File: src/rtl/logic_gate_unit_pkg.sv
// Shared definitions for the bitwise gate unit: result-select encoding.
package logic_gate_unit_pkg;

  typedef enum logic [1:0] {
    OP_AND  = 2'b00,
    OP_NAND = 2'b01,
    OP_INV  = 2'b10,
    OP_RSVD = 2'b11
  } gate_op_e;

endpackage

File: src/rtl/logic_gate_unit_gate_bit_slice.sv
// One bit of the gate unit: AND, NAND and INVERT of a single operand pair.
module gate_bit_slice (
  input  logic a,
  input  logic b,
  output logic and_o,
  output logic nand_o,
  output logic inv_o
);

  assign and_o  = a & b;
  assign nand_o = ~(a & b);
  assign inv_o  = ~a;

endmodule

File: src/rtl/logic_gate_unit.sv
// Bitwise AND/NAND/INVERT unit: combinational results plus an op-selected,
// one-cycle registered result with an aligned valid flag.
module logic_gate_unit
  import logic_gate_unit_pkg::*;
#(
  parameter int WIDTH = 1
) (
  input  logic             clk,
  input  logic             rst,
  input  logic [WIDTH-1:0] data_in_1,
  input  logic [WIDTH-1:0] data_in_2,
  input  logic [1:0]       op,
  input  logic             valid_in,
  output logic [WIDTH-1:0] and_out,
  output logic [WIDTH-1:0] nand_out,
  output logic [WIDTH-1:0] inv_out,
  output logic [WIDTH-1:0] data_out,
  output logic             valid_out
);

  for (genvar i = 0; i < WIDTH; i++) begin : g_slice
    gate_bit_slice u_slice (
      .a      (data_in_1[i]),
      .b      (data_in_2[i]),
      .and_o  (and_out[i]),
      .nand_o (nand_out[i]),
      .inv_o  (inv_out[i])
    );
  end

  logic [WIDTH-1:0] sel_res;
  logic [WIDTH-1:0] data_d, data_q;
  logic             valid_d, valid_q;

  // Reserved encoding deliberately yields all-zeros rather than X.
  always_comb begin
    sel_res = '0;
    case (op)
      OP_AND:  sel_res = and_out;
      OP_NAND: sel_res = nand_out;
      OP_INV:  sel_res = inv_out;
      default: sel_res = '0;
    endcase
  end

  always_comb begin
    valid_d = valid_in;
    data_d  = valid_in ? sel_res : data_q;
  end

  // Stage boundary: capture selected result; reset overrides any pending capture.
  always_ff @(posedge clk) begin
    if (rst) begin
      data_q  <= '0;
      valid_q <= 1'b0;
    end else begin
      data_q  <= data_d;
      valid_q <= valid_d;
    end
  end

  assign data_out  = data_q;
  assign valid_out = valid_q;

endmodule

File: config.mk
export PLATFORM = asap7
export DESIGN_NAME = logic_gate_unit
export DESIGN_NICKNAME = d
export VERILOG_FILES = /design/src/rtl/logic_gate_unit_pkg.sv /design/src/rtl/logic_gate_unit_gate_bit_slice.sv /design/src/rtl/logic_gate_unit.sv
export SDC_FILE = /design/constraint.sdc
export NUM_CORES = 1
export LEC_CHECK = 0
export ABC_CLOCK_PERIOD_IN_PS = 180
export BUFFER_PORTS_ARGS = -buffer_cell BUFx2_ASAP7_75t_R
export CAP_MARGIN = 20
export CORE_AREA = 3 3 7.1 7.3
export CORNER = BC
export CTS_BUF_LIST = BUFx4_ASAP7_75t_R
export CTS_CLUSTER_DIAMETER = 40
export DETAILED_ROUTE_END_ITERATION = 12
export DIE_AREA = 0 0 10.1 10.3
export PLACE_DENSITY = 0.3
export SKIP_LAST_GASP = 1
export SYNTH_ARGS = -nofsm -noshare
export SYNTH_HDL_FRONTEND = slang
export SYNTH_HIERARCHICAL = 1
export SYNTH_MINIMUM_KEEP_SIZE = 0
export SYNTH_SLANG_ARGS = --single-unit
File: constraint.sdc
# times in ps, capacitances in fF
create_clock -name clk -period 180 [get_ports clk]
set_input_delay 36 -clock clk [delete_from_list [all_inputs] [get_ports clk]]
set_output_delay 36 -clock clk [all_outputs]
set_load 2 [all_outputs]
=== After elaboration in Yosys (flattened, before gate mapping) ===
Index checks and enable logic that the tools add are counted.

* Register bits: 2
* Bits of input ports: 7
* Output and inout bits: 5
* Word-level logic and storage cells: 9

* Equality and inequality tests: 2
* Muxes and demuxes: 1
* Bitwise logic cells: 3
* Reductions and logical operators: 1

{| class="wikitable"
|+ Operators with widths
! kind !! count
|-
| $pmux W1 S3 || 1
|-
| $eq A2 B1 Y1 const B || 1
|-
| $eq A2 B2 Y1 const B || 1
|-
| $logic_not A2 Y1 || 1
|-
| $not A1 Y1 || 2
|-
| $and A1 B1 Y1 || 1
|}

=== Depth between registers and ports, before layout ===
Gate-level depths: netlist (run 1).

* Word-level depth: 3
* Mapped depth: 5
* Gate-level depth less buffers: 5

=== By module ===
Netlist (run 1), hierarchy kept.

{| class="wikitable"
|+ Modules (own cells, without submodules)
! module !! times used !! cells an instance !! area an instance (sq um)
|-
| logic_gate_unit || 1 || 14 || 1.473
|-
| gate_bit_slice || 1 || 3 || 0.277
|}

=== Worst setup path before layout (run 1) ===
No wires, ideal clock.

* Path kind: in2reg
* From: input port data_in_1
* To: register data_q, in the netlist data_out
* Library setup time: 10.1 ps
* Arrival time: 118.9 ps
* Data required time: 169.9 ps
* Setup slack: 51.0 ps
* Cell stages on the path: 5
* Path buffers: 0
* Cells stage by stage: INVx1 -> AND2x2 -> AO21x1 -> OR3x1 -> OA211x2

* Word-level cells in the longest chain between the ends: 3

{| class="wikitable"
|+ RTL lines
! what !! line !! source
|-
| from (decl) || logic_gate_unit.sv:10 || <nowiki>input logic [WIDTH-1:0] data_in_1,</nowiki>
|-
| $and A1 B1 Y1 || logic_gate_unit_gate_bit_slice.sv:10, logic_gate_unit_gate_bit_slice.sv:11 ||
|-
| $not A1 Y1 || logic_gate_unit_gate_bit_slice.sv:11 || <nowiki>assign nand_o = ~(a & b);</nowiki>
|-
| $pmux W1 S3 * || logic_gate_unit.sv:38 || <nowiki>case (op)</nowiki>
|-
| to (signal assigned) || logic_gate_unit.sv:57 || <nowiki>data_q <= data_d;</nowiki>
|-
| to (decl) || logic_gate_unit.sv:32 || <nowiki>logic [WIDTH-1:0] data_d, data_q;</nowiki>
|}

Mark *: on every way between the ends. The rest lies on a longest branch, timed or not.
A chain may end at the register's enable or synchronous reset.

=== Worst setup path after layout (run 1) ===
* From: register data_q, in the netlist data_out
* To: output port data_out

{| class="wikitable"
|+ RTL lines
! what !! line !! source
|-
| to (decl) || logic_gate_unit.sv:17 || <nowiki>output logic [WIDTH-1:0] data_out,</nowiki>
|}

No word-level cell between the ends.

==> metrics.md, run 1 <==
| Metric | Value |
|---|---|
| Outcome | `finished, final reports clean` |
| Final Critical Period | `131 ps` |
| Vias | `187` |
| CP Launch Point | `data_out$_SDFFE_PP0P_` |
| Final HPWL DP | `61.3 µm` |
| CTS sink cnt | `2` |
| Final worst slack | `49.2 ps` |
| TNS Setup | `0 ps` |
| Max clock buf depth | `2` |
| Ys Warns | `33` |
| Synth Instances | `17` |
| P&R area growth vs syn | `113%` |
| Final setup fails | `0` |
| Wire per inst | `1.07 µm` |
| Vias in the first global route | `195` |
| Logic pwr share | `0.183` |
| Share of the synthesized area in the top cell type | `0.333` |
| Pre-CTS setup slack | `35.8 ps` |
| Cell accounting for the most synthesized area | `DFFHQNx1` |
| Cts hold-fix bufs | `0` |
| Timing endpoint of the critical path | `data_out` |
| Max Used Layer | `M5` |
| Maximum clock rate | `7650 MHz` |
| 1st-pass router iterations | `4` |
| Worst Max-Slew Pin Slew | `24.5 ps` |
| Total congestion overflow | `0` |
| M2 Routed Length | `15 µm` |
| Clock power share | `0.589` |
| Seq/Total Area, Yosys | `0.333` |
| Setup bufs post-CTS | `0` |
| R2R depth | `2` |
| Mapped Nets | `24` |
| Placed cells | `58` |
| Clock latency on the worst-skew pair | `32 ps` |
| Gate family responsible for the most delay along the worst path | `flip-flops` |
| Yosys reg bits | `2` |
| Max transition margin | `0.923` |
| Clock slew seen by the registers of the worst setup and hold paths | `7 ps` |
| Total global-route track usage | `0.00902` |
| Post-route insts no fill | `61` |
| DRC viols | `0` |
| Via density | `3.07` |
| Critical R2R Launch | `data_out$_SDFFE_PP0P_` |
| Layout Nets | `40` |
| Hold Violations, Final | `0` |
| Placer congestion estimate | `0.457` |
| Die width | `10.1 µm` |
| Setup Skew | `0 ps` |
| Final period utilization | `0.727` |
| Seq pwr share | `0.228` |
| Top area cells in the synthesized netlist | `DFFHQNx1 33%, INVx1 15%, AO21x1 10%` |
| Worst Path Max Fanout | `2` |
| Switching Share | `0.198` |
| Core Area | `16.4 µm²` |
| Largest net degree at the start of global routing | `5` |
| CTS tree | `done` |
| Layout cell share with drive strength beyond 1 | `0.548` |
| Sw power | `16.2 µW` |
| Power Total | `81.5 µW` |
| Die Height | `10.3 µm` |
| Netlist cell types | `10` |
| Initial detailed-routing violation count | `1` |
| Crit. path cell count | `2` |
| Site row count | `15` |
| Quantity of gates resized following cts | `0` |
| Kind of start point of the critical path | `register` |
| Most common cell after layout, fill and taps aside | `BUFx2` |
| Global-route wire length before repair | `97 µm` |
| Initial Utilization | `0.107` |
| Internal power | `65.3 µW` |
| CTS Buf Count | `3` |
| LEAKAGE | `0.00182 µW` |
| Crit Path Category | `reg -> out` |
| Syn Area/Cell | `0.103 µm²` |
| WL final | `65 µm` |
| Root Driver | `BUFx4` |
| CP endpoint kind | `primary output` |
| Worst VDD drop | `3.70 mV` |
| H-Tree Depth | `1` |
| Critical R2R Capture | `data_out$_SDFFE_PP0P_` |
| Unrepaired setup endpoints after global routing | `false` |
| Ant. Diodes | `0` |
| Worst-path cell chain | `INVx1 > BUFx2` |
| WP buf/inv | `2` |
| Hold WC Path Type | `in -> reg` |
| Worst Path Arrival | `95 ps` |
| Num ports | `12` |
| Mapped Area | `1.75 µm²` |
| Final Core Density | `0.228` |
| Most frequent cells in the layout | `11 x BUFx2, 6 x INVx1, 3 x BUFx4, 2 x AO21x1, 2 x DFFHQNx1` |
| PwrDens | `21800 nW/µm²` |
| Routed wl M3 | `14 µm` |
| Hold Path Origin | `rst` |
| Max-cap violations | `0` |
| Port Buffers | `11` |
| Pins over their slew limit | `0` |
| CP max-delay cell | `DFFHQNx1` |
| Remaining antenna violation count | `0` |
| CP peak stage delay | `39 ps` |
| Reg2reg setup slack | `101 ps` |
| Req. time, crit path | `144 ps` |
| Die ar. | `104 µm²` |
| M4 wire length | `26 µm` |
==> flip-flops by register name, summed over array words and instances (netlist names) <==
register   flops
data_out       1
valid_out      1
==> cell type report <==
class | instances | area (µm²)
clock buffer | 3 | 0.306
multi-input combinational | 9 | 0.904
sequential | 2 | 0.583
tap | 30 | 0.875
fill | 89 | 12.7
timing repair buffer | 11 | 0.802
inverter | 6 | 0.262
==> per-layer routing <==
layer,vias to the layer above,GRT usage
M7,-,0
M6,0,0
M5,0,0.0171
M4,9,0.0173
M3,14,0.00681
M2,85,0.00803
M1,79,-
==> synth_stat cells, drive strengths merged <==
cell type  number
AOI21           1
NOR2            1
NAND2           1
DFFHQN          2
OA211           1
AND2            2
OR3             1
AO21            2
INV             6
==> cell families after synthesis <==
kind of cell	synth area share
AO/OA/AOI/OAI	0.233
buffers and inverters	0.150
flip-flops	0.333
AND/OR/NAND/NOR	0.283
==> power by group through the flow <==
stage | Clock, µW | Combinational, µW | Sequential [µW]
floorplan | 0 | 7.68 | 18.9
global placement | 0 | 15.0 | 18.9
detailed placement | 0 | 15.1 | 18.9
CTS | 48.6 | 15.2 | 18.6
global route | 50.1 | 15.9 | 18.7
finish | 48.0 | 14.9 | 18.6
==> through the flow <==
step	hold WS (ps)	instance area [µm²]
final	11.4	3.73
after global routing	11.8	3.73
after CTS	11.2	3.73
after detailed placement	45.1	3.43
after global placement	44.7	3.43
after floorplan	31.2	1.75
==> worst min-delay path by stage <==
stage	to	slack [ps]	cells after the start
3_3_place_gp	valid_out$_SDFF_PP0_	45	2
4_1_cts	valid_out$_SDFF_PP0_	11	2
6_report	valid_out$_SDFF_PP0_	11	2
5_1_grt	valid_out$_SDFF_PP0_	12	2
3_5_place_dp	valid_out$_SDFF_PP0_	45	2
2_1_floorplan	valid_out$_SDFF_PP0_	31	1
Note: power is estimated with default switching activity, not from simulation.
==> run 2: changes to the inputs <==
Settings changed: ABC_CLOCK_PERIOD_IN_PS 180 to 128.
Clock period 180 ps to 128 ps, I/O delays scaled along.
==> run 2 against run 1 <==
Against the previous run:
- via count decreased by 2.7%
- core utilization increased by 0.53 points
- combinational power increased by 46%
- first-iteration DRC count increased to 4.0 times the previous value
- total power increased by 41%
- register-to-register slack got worse by 52 ps
- clock-buffer cell count unchanged
==> metrics.md, run 2 (synthesized netlist as in run 1, its figures left out) <==
| Metric | Value |
|---|---|
| Outcome | `finished, final reports clean` |
| Remaining antenna violation count | `0` |
| Global-route wire length before repair | `95 µm` |
| Final Critical Period | `120 ps` |
| Max-cap violations | `0` |
| Num ports | `12` |
| Placed cells | `59` |
| Wire per inst | `1.02 µm` |
| LEAKAGE | `0.00189 µW` |
| PwrDens | `30200 nW/µm²` |
| Initial Utilization | `0.107` |
| Die width | `10.1 µm` |
| Vias in the first global route | `207` |
| Max clock buf depth | `2` |
| Clock slew seen by the registers of the worst setup and hold paths | `6 ps` |
| Pins over their slew limit | `0` |
| Worst Max-Slew Pin Slew | `23.9 ps` |
| 1st-pass router iterations | `2` |
| Most common cell after layout, fill and taps aside | `BUFx2` |
| CP endpoint kind | `primary output` |
| Via density | `2.94` |
| Root Driver | `BUFx4` |
| Total global-route track usage | `0.00869` |
| H-Tree Depth | `1` |
| Kind of start point of the critical path | `register` |
| Most frequent cells in the layout | `11 x BUFx2, 6 x INVx1, 3 x BUFx4, 2 x AO21x1, 2 x DFFHQNx1` |
| Worst Path Max Fanout | `2` |
| Initial detailed-routing violation count | `4` |
| Port Buffers | `11` |
| Hold WS | `0.950 ps` |
| Clock latency on the worst-skew pair | `32 ps` |
| Ant. Diodes | `0` |
| Layout cell share with drive strength beyond 1 | `0.563` |
| Post-route insts no fill | `62` |
| CTS sink cnt | `2` |
| Total congestion overflow | `0` |
| Unrepaired setup endpoints after global routing | `false` |
| Post-route design area | `3.82 µm²` |
| Layout Nets | `41` |
| Setup bufs post-CTS | `0` |
| WL final | `63 µm` |
| Post-DP Area | `3.51 µm²` |
| CTS Buf Count | `3` |
| Cts hold-fix bufs | `0` |
| Final period utilization | `0.939` |
| Vias | `182` |
| Site row count | `15` |
| Crit Path Category | `reg -> out` |
| Core Area | `16.4 µm²` |
| Quantity of gates resized following cts | `0` |
| Final HPWL DP | `61.4 µm` |
| CTS tree | `done` |
| Die Height | `10.3 µm` |
| Largest net degree at the start of global routing | `5` |
| Hold Violations, Final | `0` |
| Placer congestion estimate | `0.461` |
| Final setup fails | `0` |
| Worst Path Arrival | `95 ps` |
| Maximum clock rate | `8320 MHz` |
| DRC viols | `0` |
| Worst VDD drop | `5.90 mV` |
| Setup Skew | `0 ps` |
| Req. time, crit path | `102 ps` |
| Hold WC Path Type | `in -> reg` |
| P&R area growth vs syn | `118%` |
| Max transition margin | `0.925` |
| Die ar. | `104 µm²` |
[run 2: changes by cell type in the layout (fill, tap and decap cells not counted)]
cell	delta
BUFx3	+1
[run 2: final cells by class]
cell class                      instances  area, µm²
Tap cell                               30      0.875
Fill cell                              93       12.6
Timing Repair Buffer                   12      0.889
Clock buffer                            3      0.306
Multi-Input combinational cell          9      0.904
Inverter                                6      0.262
Sequential cell                         2      0.583
[run 2: worst max-delay path, cell delays in order, from the launching register on]
cell	delay, ps
DFFHQNx1	39
INVx1	8
BUFx2	15
[run 2: through the flow]
step           setup WS (ps)  total power, µW   util  setup TNS (ps)
3_3_place_gp           -4.12             48.7  0.214           -4.12
4_1_cts                 6.64              117  0.233               0
3_5_place_dp           -4.97             48.8  0.214           -4.97
6_report                7.79              115  0.233               0
2_1_floorplan           9.44             37.3      -               0
5_1_grt                 2.98              120  0.233               0
[run 2: power by group]
part | switching, µW | total, µW | leakage [µW] | internal [µW]
combinational | 9.75 | 21.8 | 0.00134 | 12.1
clock | 12.0 | 67.3 | 0.000228 | 55.3
sequential | 0.864 | 26.2 | 0.000320 | 25.3
total | 22.6 | 115 | 0.00189 | 92.6
[run 2: path summary, 6_finish.rpt]
kind	startpoint	end	slack [ps]	cells after the start
worst max register to register	data_out$_SDFFE_PP0P_	data_out$_SDFFE_PP0P_	49	2
worst max-delay path	data_out$_SDFFE_PP0P_	data_out	8	2
worst min-delay path	rst	valid_out$_SDFF_PP0_	0.9	2
worst min register to register	data_out$_SDFFE_PP0P_	data_out$_SDFFE_PP0P_	59	2
[run 2: per-layer routing]
metal	global-route usage	wire, µm	vias to the layer above
M6	0	0	0
M4	0.0200	28	9
M3	0.00681	10	14
M5	0.0137	11	0
M1	-	-	81
M2	0.00703	13	78
M7	0	0	-
==> run 3: changes to the inputs <==
Settings changed: PLACE_DENSITY 0.3 to 0.31, SYNTH_HIERARCHICAL 1 to default, SYNTH_MINIMUM_KEEP_SIZE 0 to default.
==> run 3 against run 2 <==
Against the previous run:
- clock power barely moved
- core utilization rose by 0.53 points
- via count rose by 3.3%
- design area rose by 2.3%
- sequential share of layout area fell by 0.34 points
- synthesized area rose by 10%
- hold slack improved by 9.1 ps
- global-route usage barely moved
- critical path type unchanged
- critical path depth did not move
- register-to-register slack got worse by 8 ps
- non-clock buffer count fell by 1
==> metrics.md, run 3 <==
| Metric | Value |
|---|---|
| Mapped Area | `1.93 µm²` |
| Synth Instances | `17` |
| Req. time, crit path | `102 ps` |
| Max-cap violations | `0` |
| Total congestion overflow | `0` |
| Wire per inst | `1.05 µm` |
| Layout fillers | `79` |
| Async set or reset register ratio after synthesis | `0` |
| Commonest cells in the netlist | `8 x INVx1, 2 x DFFHQNx1` |
| TNS Setup | `0 ps` |
| CP max-delay cell | `DFFHQNx1` |
| Timing endpoint of the critical path | `data_out` |
| Site row count | `15` |
| 1st-pass router iterations | `4` |
| Worst Path Arrival | `91 ps` |
| Final setup fails | `0` |
| Most frequent cells in the layout | `11 x BUFx2, 8 x INVx1, 3 x BUFx4, 2 x DFFHQNx1` |
| Final period utilization | `0.909` |
| CTS Buf Count | `3` |
| Via density | `3.08` |
| P&R area growth vs syn | `103%` |
| Reg2reg setup slack | `41 ps` |
| Initial detailed-routing violation count | `1` |
| Setup Skew | `0 ps` |
| Ant. Diodes | `0` |
| Hold WC Path Type | `in -> reg` |
| Layout Nets | `40` |
| Crit Path Category | `reg -> out` |
| Layout cell share with drive strength beyond 1 | `0.645` |
| Seq/Total Area, Yosys | `0.303` |
| Post-route insts no fill | `61` |
| Cell accounting for the most synthesized area | `DFFHQNx1` |
| Worst Max-Slew Pin Slew | `14.8 ps` |
| Final Core Density | `0.238` |
| Placer congestion estimate | `0.448` |
| CP endpoint kind | `primary output` |
| Total global-route track usage | `0.00862` |
| PwrDens | `29200 nW/µm²` |
| Clock latency on the worst-skew pair | `32 ps` |
| Unrepaired setup endpoints after global routing | `false` |
| Worst-path cell chain | `INVx1 > BUFx2` |
| Mapped Nets | `24` |
| H-Tree Depth | `1` |
| Hold Violations, Final | `0` |
| LEAKAGE | `0.00181 µW` |
| Syn Area/Cell | `0.113 µm²` |
| Critical R2R Launch | `data_out$_SDFFE_PP0P_` |
| CTS sink cnt | `2` |
| Placed cells | `58` |
| Worst Path Max Fanout | `2` |
| Max transition margin | `0.954` |
| Kind of start point of the critical path | `register` |
| Worst VDD drop | `6.93 mV` |
| Die width | `10.1 µm` |
| Max clock buf depth | `2` |
| CP Launch Point | `data_out$_SDFFE_PP0P_` |
| Clock slew seen by the registers of the worst setup and hold paths | `6 ps` |
| Setup bufs post-CTS | `0` |
| Largest net degree at the start of global routing | `4` |
| Primary FF master, synth | `DFFHQNx1` |
| Cts hold-fix bufs | `0` |
| Final HPWL DP | `64.2 µm` |
| Core Area | `16.4 µm²` |
| Yosys reg bits | `2` |
| Ys Warns | `1` |
| Critical R2R Capture | `data_out$_SDFFE_PP0P_` |
| DRC viols | `0` |
| Port Buffers | `11` |
| Final Critical Period | `116 ps` |
| Top area cells in the synthesized netlist | `DFFHQNx1 30%, INVx1 18%, AO31x2 12%` |
| Global-route wire length before repair | `97 µm` |
| Die ar. | `104 µm²` |
| Top-count cell post-synth | `INVx1` |
| WL final | `64 µm` |
| R2R depth | `3` |
| Maximum clock rate | `8590 MHz` |
| Hold WS | `10.1 ps` |
| Pins over their slew limit | `0` |
| CTS tree | `done` |
| CP peak stage delay | `34 ps` |
| Initial Utilization | `0.117` |
| Root Driver | `BUFx4` |
| Share of the synthesized area in the top cell type | `0.303` |
| Die Height | `10.3 µm` |
| Netlist cell types | `9` |
| Most common cell after layout, fill and taps aside | `BUFx2` |
| Quantity of gates resized following cts | `0` |
| Num ports | `12` |
| Vias in the first global route | `214` |
| Vias | `188` |
| Outcome | `finished, final reports clean` |
| Remaining antenna violation count | `0` |
run 3: final cells by class:
class,count,area [µm²],share of cell area
well taps,30,0.875,0.224
multi-input cells,7,0.991,0.254
clock buffers,3,0.306,0.0784
flip-flops and latches,2,0.583,0.149
inverters,8,0.350,0.0896
repair buffers,11,0.802,0.205
run 3: kinds of logic after synthesis:
group | after synthesis | share of synthesized area
compound gates | 3 | 0.288
buf+inv | 8 | 0.182
flops | 2 | 0.303
simple gates | 4 | 0.227
run 3: metal layers:
layer	up-vias	GRT usage	wire, µm
M5	0	0.0125	8
M7	-	0	0
M1	79	-	-
M4	8	0.0173	25
M3	25	0.00823	18
M2	76	0.00836	13
M6	0	0	0
run 3: worst max-delay path: cells and delay by family (launching register included):
family,cells,cell delay (ps)
buffers and inverters,2,24
flip-flops,1,34
run 3: worst min-delay path by stage:
| stage | to | cells after the start | start | slack, ps |
|---|---|---|---|---|
| 3_5_place_dp | valid_out$_SDFF_PP0_ | 2 | valid_in | 44 |
| 2_1_floorplan | valid_out$_SDFF_PP0_ | 1 | valid_in | 29 |
| 5_1_grt | valid_out$_SDFF_PP0_ | 2 | valid_in | 10 |
| 3_3_place_gp | valid_out$_SDFF_PP0_ | 2 | valid_in | 44 |
| 4_1_cts | valid_out$_SDFF_PP0_ | 2 | valid_in | 10 |
| 6_report | valid_out$_SDFF_PP0_ | 2 | valid_in | 10 |
run 3: stage by stage:
stage	cell area, µm²	setup slack, ps	total power (µW)
global placement	3.60	20.3	47.7
CTS	3.91	10.7	115
detailed placement	3.60	20.2	47.7
global route	3.91	8.62	119
floorplan	1.92	32.3	36.8
finish	3.91	11.6	114
run 3: power by group:
group,total (µW),internal (µW),switching (µW)
combinational,21.2,11.0,10.3
sequential,25.6,25.2,0.392
clock,67.2,55.3,11.9
total,114,91.4,22.6
